**src/rtl/fxp_pkg.sv**
```systemverilog
// Shared constants and saturation-limit helper for the fixed-point arithmetic blocks.
package fxp_pkg;
  localparam int ROUND_TRUNC   = 0;
  localparam int ROUND_HALF_UP = 1;

  // Limits are carried wide enough to compare any pre-saturation value up to 127 bits.
  localparam int LIM_W = 128;

  typedef struct packed {
    logic [LIM_W-1:0] max_v;
    logic [LIM_W-1:0] min_v;
  } sat_lim_t;

  function automatic sat_lim_t sat_limits(input int unsigned width);
    sat_lim_t lim;
    lim.max_v = (LIM_W'(1) << (width - 1)) - LIM_W'(1);
    lim.min_v = ~lim.max_v;
    return lim;
  endfunction
endpackage

```
**src/rtl/fxp_round_sat.sv**
```systemverilog
// Combinational shift / round / saturate of a signed fixed-point value; flags out-of-range.
module fxp_round_sat
  import fxp_pkg::*;
#(
  parameter int IN_W     = 64,
  parameter int DROP     = 16,
  parameter int OUT_W    = 32,
  parameter int ROUND    = ROUND_HALF_UP,
  parameter int SATURATE = 1
) (
  input  logic signed [IN_W-1:0]  x,
  output logic signed [OUT_W-1:0] y,
  output logic                    ovf
);
  localparam int       SH_W = IN_W + 1 - DROP;
  localparam sat_lim_t LIM  = sat_limits(OUT_W);
  localparam logic [IN_W:0] HALF =
    (ROUND == ROUND_HALF_UP) ? ((IN_W + 1)'(1) << (DROP - 1)) : '0;

  logic [IN_W:0]    x_rnd;
  logic [SH_W-1:0]  sh;
  logic [LIM_W-1:0] sx;
  logic             hi;
  logic             lo;

  always_comb begin
    // One guard bit above the sign keeps the rounding add from overflowing.
    x_rnd = {x[IN_W-1], x} + HALF;
    sh    = SH_W'(x_rnd >> DROP);
    sx    = {{(LIM_W - SH_W){sh[SH_W-1]}}, sh};
    hi    = $signed(sx) > $signed(LIM.max_v);
    lo    = $signed(sx) < $signed(LIM.min_v);
    ovf   = hi | lo;
    y     = sx[OUT_W-1:0];
    if (SATURATE != 0) begin
      if (hi) y = LIM.max_v[OUT_W-1:0];
      else if (lo) y = LIM.min_v[OUT_W-1:0];
    end
  end
endmodule

```
**src/rtl/fxp_mult_pipe.sv**
```systemverilog
// Pipelined signed fixed-point multiplier with valid/ready flow control,
// rounding, saturation and a sticky overflow flag.
module fxp_mult_pipe
  import fxp_pkg::*;
#(
  parameter int DATA_WIDTH  = 32,
  parameter int INT_WIDTH   = 16,
  parameter int OUT_WIDTH   = 32,
  parameter int OUT_FRAC    = 16,
  parameter int BIT_SHIFT   = 0,
  parameter int ROUND       = ROUND_HALF_UP,
  parameter int SATURATE    = 1,
  parameter int PIPE_STAGES = 3
) (
  input  logic                         clk,
  input  logic                         rst,
  input  logic                         in_valid,
  output logic                         in_ready,
  input  logic signed [DATA_WIDTH-1:0] a,
  input  logic signed [DATA_WIDTH-1:0] b,
  output logic                         out_valid,
  input  logic                         out_ready,
  output logic        [OUT_WIDTH-1:0]  p,
  output logic                         ovf,
  input  logic                         ovf_clr
);
  localparam int FRAC = DATA_WIDTH - INT_WIDTH;
  localparam int PW   = 2 * DATA_WIDTH;
  localparam int DROP = 2 * FRAC - OUT_FRAC + BIT_SHIFT;
  localparam int MID  = PIPE_STAGES - 2;

  if (DROP < 1) begin : g_chk_drop
    $error("fxp_mult_pipe: at least one product LSB must be dropped");
  end
  if (PIPE_STAGES < 2 || PIPE_STAGES > 6) begin : g_chk_stages
    $error("fxp_mult_pipe: PIPE_STAGES must be in 2..6");
  end
  if (DATA_WIDTH > 63) begin : g_chk_width
    $error("fxp_mult_pipe: DATA_WIDTH above 63 exceeds the saturation compare width");
  end

  logic                         adv;
  logic                         v1;
  logic signed [DATA_WIDTH-1:0] a_q;
  logic signed [DATA_WIDTH-1:0] b_q;
  logic signed [PW-1:0]         prod_s1;
  logic signed [PW-1:0]         last_prod;
  logic                         last_vld;
  logic signed [OUT_WIDTH-1:0]  rs_val;
  logic                         rs_ovf;

  // Global advance: a stalled output freezes every stage, so nothing is lost or repeated.
  assign adv      = !out_valid | out_ready;
  assign in_ready = adv;

  always_ff @(posedge clk or posedge rst) begin
    if (rst) v1 <= 1'b0;
    else if (adv) v1 <= in_valid;
  end

  always_ff @(posedge clk) begin
    if (adv) begin
      a_q <= a;
      b_q <= b;
    end
  end

  assign prod_s1 = PW'(a_q) * PW'(b_q);

  if (MID == 0) begin : g_nomid
    assign last_prod = prod_s1;
    assign last_vld  = v1;
  end else begin : g_mid
    logic signed [PW-1:0] pr_q [MID];
    logic                 vm_q [MID];

    always_ff @(posedge clk or posedge rst) begin
      if (rst) begin
        for (int i = 0; i < MID; i++) vm_q[i] <= 1'b0;
      end else if (adv) begin
        vm_q[0] <= v1;
        for (int i = 1; i < MID; i++) vm_q[i] <= vm_q[i-1];
      end
    end

    always_ff @(posedge clk) begin
      if (adv) begin
        pr_q[0] <= prod_s1;
        for (int i = 1; i < MID; i++) pr_q[i] <= pr_q[i-1];
      end
    end

    assign last_prod = pr_q[MID-1];
    assign last_vld  = vm_q[MID-1];
  end

  fxp_round_sat #(
    .IN_W    (PW),
    .DROP    (DROP),
    .OUT_W   (OUT_WIDTH),
    .ROUND   (ROUND),
    .SATURATE(SATURATE)
  ) u_round_sat (
    .x  (last_prod),
    .y  (rs_val),
    .ovf(rs_ovf)
  );

  always_ff @(posedge clk or posedge rst) begin
    if (rst) begin
      out_valid <= 1'b0;
      p         <= '0;
      ovf       <= 1'b0;
    end else begin
      if (adv) begin
        out_valid <= last_vld;
        if (last_vld) p <= rs_val;
      end
      // A fresh overflow wins over a same-cycle clear.
      ovf <= (ovf & !ovf_clr) | (adv & last_vld & rs_ovf);
    end
  end
endmodule

```
**config.mk**
```make
export PLATFORM = ihp-sg13g2
export DESIGN_NAME = fxp_mult_pipe
export DESIGN_NICKNAME = d
export VERILOG_FILES = /design/src/rtl/fxp_pkg.sv /design/src/rtl/fxp_round_sat.sv /design/src/rtl/fxp_mult_pipe.sv
export SDC_FILE = /design/constraint.sdc
export NUM_CORES = 2
export LEC_CHECK = 0
export BUFFER_PORTS_ARGS = -buffer_cell sg13g2_buf_4
export CORE_MARGIN = 20
export CORE_UTILIZATION = 55
export DETAILED_ROUTE_END_ITERATION = 6
export PLACE_DENSITY = 0.82
export SLEW_MARGIN = 20
export SYNTH_ARGS = -nofsm -noshare
export SYNTH_HDL_FRONTEND = slang
export SYNTH_SLANG_ARGS = --single-unit
```
**constraint.sdc**
```tcl
create_clock -name clk -period 7.61 [get_ports clk]
set_input_delay 0.3805 -clock clk [delete_from_list [all_inputs] [get_ports clk]]
set_output_delay 0.3805 -clock clk [all_outputs]
set_load 0.03 [all_outputs]
```
==> results.cfg <==
[grt]
grt.busiest_layer = Metal2
grt_pass1_wl_um = 381000
grt_max_degree = 17
antenna_found_initial = 2
use_metal2_pct = 32.0
overflow = 0
metal4_usage_pct = 1.87
grt_usage_pct = 13.0
grt_use_metal3_pct = 19.3
grt_pass1_vias = 59124

[synthesis]
synthFlopType = dfrbpq_1
syn_inst = 10017
synth_area_leaders = xnor2_1 (21%), nand2_1 (11%), o21ai_1 (8.3%), dfrbpq_1 (6.6%), xor2_1 (6.4%)
synth_seq_cells = 149
synth_top_cell_by_area = xnor2_1
synth.distinct_cells = 39
yosys.area.top_type_share_pct = 21.1
netlist_area_sq_um = 110000
ys_warn_count = 1
ys_seq_area_share_pct = 6.62
syn_area_per_cell_sq_um = 11.0

[drt]
drtIter0Drc = 4806
via_per_inst = 6.68
vias = 65032
drtPass1Iterations = 5
wl_um = 247000
wl_metal4_um = 27500
drt.antenna.violating_nets = 0
drc = 0
avgRoutedWirePerCell_um = 25.3
dr_wl_metal3_um = 100000
routedLengthmetal2_um = 119000

[layout]
syn_to_final_growth_pct = -3.63
fillerInstances = 11724
final_common_cell = nand2_1
layout_common_cells = nand2_1 (1647), xnor2_1 (1601), o21ai_1 (1003)
final_nets = 9799
drive_gt1_share_pct = 2.50

[worst_setup_path]
worstSetupPathType = reg2reg
cp_max_fo = 8
cp_slowest_cell = dfrbpq_1
arrival_ns = 7.35
slowest_delay_ns = 0.37
required_ns = 7.80
critical_path.top_delay_family = XOR/XNOR gates
cp-end-kind = register
start_kind = register
critical_path_buf_inv_count = 6
cp_common_cell = xnor2_1

[cts]
h-tree-depth = 5
clk_latency_ns = 0.32
cts_tree = done
cts_sinks = 149
clk_pin_slew_ns = 0.02
cts_inserted_buffers = 49
cts_max_path_buffers = 3
root_buffer = buf_16

[sta]
report.final.slew_viol_count = 0
hold_violations = 0
finalCritPeriodShare_pct = 94.1
layout_setup_ws_ns = 0.449
relSlewSlack_pct = 76.7
max_freq_ghz = 0.140
fanout_violations = 2
finalSetupTns_ns = 0
finalClockSkew_ns = 0.0247
setup_violations = 0
tightest_slew_ns = 0.584
period_minus_slack_ns = 7.16

[place]
io_buffers = 103
gp_congestion = 0.542
hpwlAfterDp_um = 211000
dp_slack_ns = 0.199

[die]
die_y_um = 488
rows = 117
core_area_sq_um = 198000
n_tap_cell = 0
io_pins = 104
die_w_um = 488
start_util_pct = 55.7
die-area_sq_um = 238000

[worst_hold_path]
hold_class = in2reg

[job]
cap_violations = 0

[outcome]
violations = max-fanout violations
status = complete, but fails checks
## worst register-to-register path: cells and delay by family, from the launching register on
| kind | cells | stage delay [ns] |
|---|---|---|
| xor+xnor | 11 | 2.36 |
| compound gates | 16 | 2.18 |
| buf+inv | 6 | 1.25 |
| flops | 1 | 0.37 |
| simple gates | 8 | 0.86 |
## state kept, by name, summed over array words and instances (netlist names)
register    cells
p              32
ovf             1
out_valid       1
b_q            32
a_q            32
g_mid.pr_q     49
v1              1
g_mid.vm_q      1
## stage by stage
stage / instances / hold slack, ns / utilization [%] / cell area, sq um
2_1_floorplan: 10129 / 0.262 / - / 111000
3_3_place_gp: 9641 / 0.277 / 52.3 / 104000
3_5_place_dp: 9641 / 0.277 / 52.3 / 104000
4_1_cts: 9701 / 0.134 / 53.5 / 106000
5_1_grt: 9739 / 0.112 / 53.7 / 106000
6_report: 9740 / 0.228 / 53.7 / 106000
## cell usage after synthesis, types with 9 or more instances
library cell     n
a21oi_2         14
nor4_1          24
inv_1          226
nand3_1        222
buf_2          190
buf_8          178
and2_1         236
buf_16           9
buf_1          744
nor3_1         121
nand2_1       1647
dfrbpq_1       149
or2_1          223
or3_1           77
and4_1          31
nand3b_1        27
and3_1          50
buf_4          160
nor2b_1        130
a22oi_1        264
a21o_1         257
o21ai_1       1003
xnor2_1       1601
xor2_1         489
or4_1            9
nor2_1         640
nand4_1        244
nand2b_1       224
a221oi_1        97
a21oi_1        581
mux2_1         125
## worst paths after layout
check / from / to / slack [ns] / depth (start not counted)
setup / recovery: b_q[12] / g_mid.pr_q[0][63] / 0.45 / 41
hold / removal: a[31] / a_q[31] / 0.23 / 3
setup reg to reg: b_q[12] / g_mid.pr_q[0][63] / 0.45 / 41
hold reg to reg: g_mid.pr_q[0][43] / g_mid.pr_q[0][43] / 0.28 / 2
max in group asynchronous: rst / p[3] / 6.76 / 4
min in group asynchronous: rst / p[22] / 0.41 / 2
## routing by layer
layer / share of wire (%) / up-vias
Metal4: 11 / 56
Metal1: - / 32124
Metal2: 48 / 29208
Metal3: 41 / 3644
Metal5: 0.21 / -
## what timing repair did
item	4_1_cts	5_1_grt
resized for setup	0	5
hold buffers	0	0
endpoints found under the setup margin	0	6
setup buffers	0	38
## area by class of cell
class / instances / area, sq um / area share [%]
antenna: 1 / 5.44 / 0.00513
clock buffer: 49 / 2220 / 2.09
clock inverter: 11 / 59.9 / 0.0564
inverter: 227 / 1240 / 1.17
multi-input combinational: 8359 / 87600 / 82.5
sequential: 149 / 7300 / 6.87
tie: 113 / 820 / 0.772
timing repair buffer: 831 / 6940 / 6.54
## cells by family (layout without fill, tap and decap cells)
| logic type | count (synthesis) | after routing | share of synthesized area (%) |
|---|---|---|---|
| xor+xnor | 2090 | 2090 | 27.5 |
| buf+inv | 1508 | 1118 | 13.9 |
| mux | 125 | 125 | 2.06 |
| other cells | 1 | 114 | 0.00659 |
| simple gates | 3928 | 3928 | 29.8 |
| flops | 149 | 149 | 6.62 |
| compound gates | 2216 | 2216 | 20.1 |
Power is left out: the tool's default activity adds up to more than one toggle a clock period on the data nets, which glitch-free logic cannot reach.
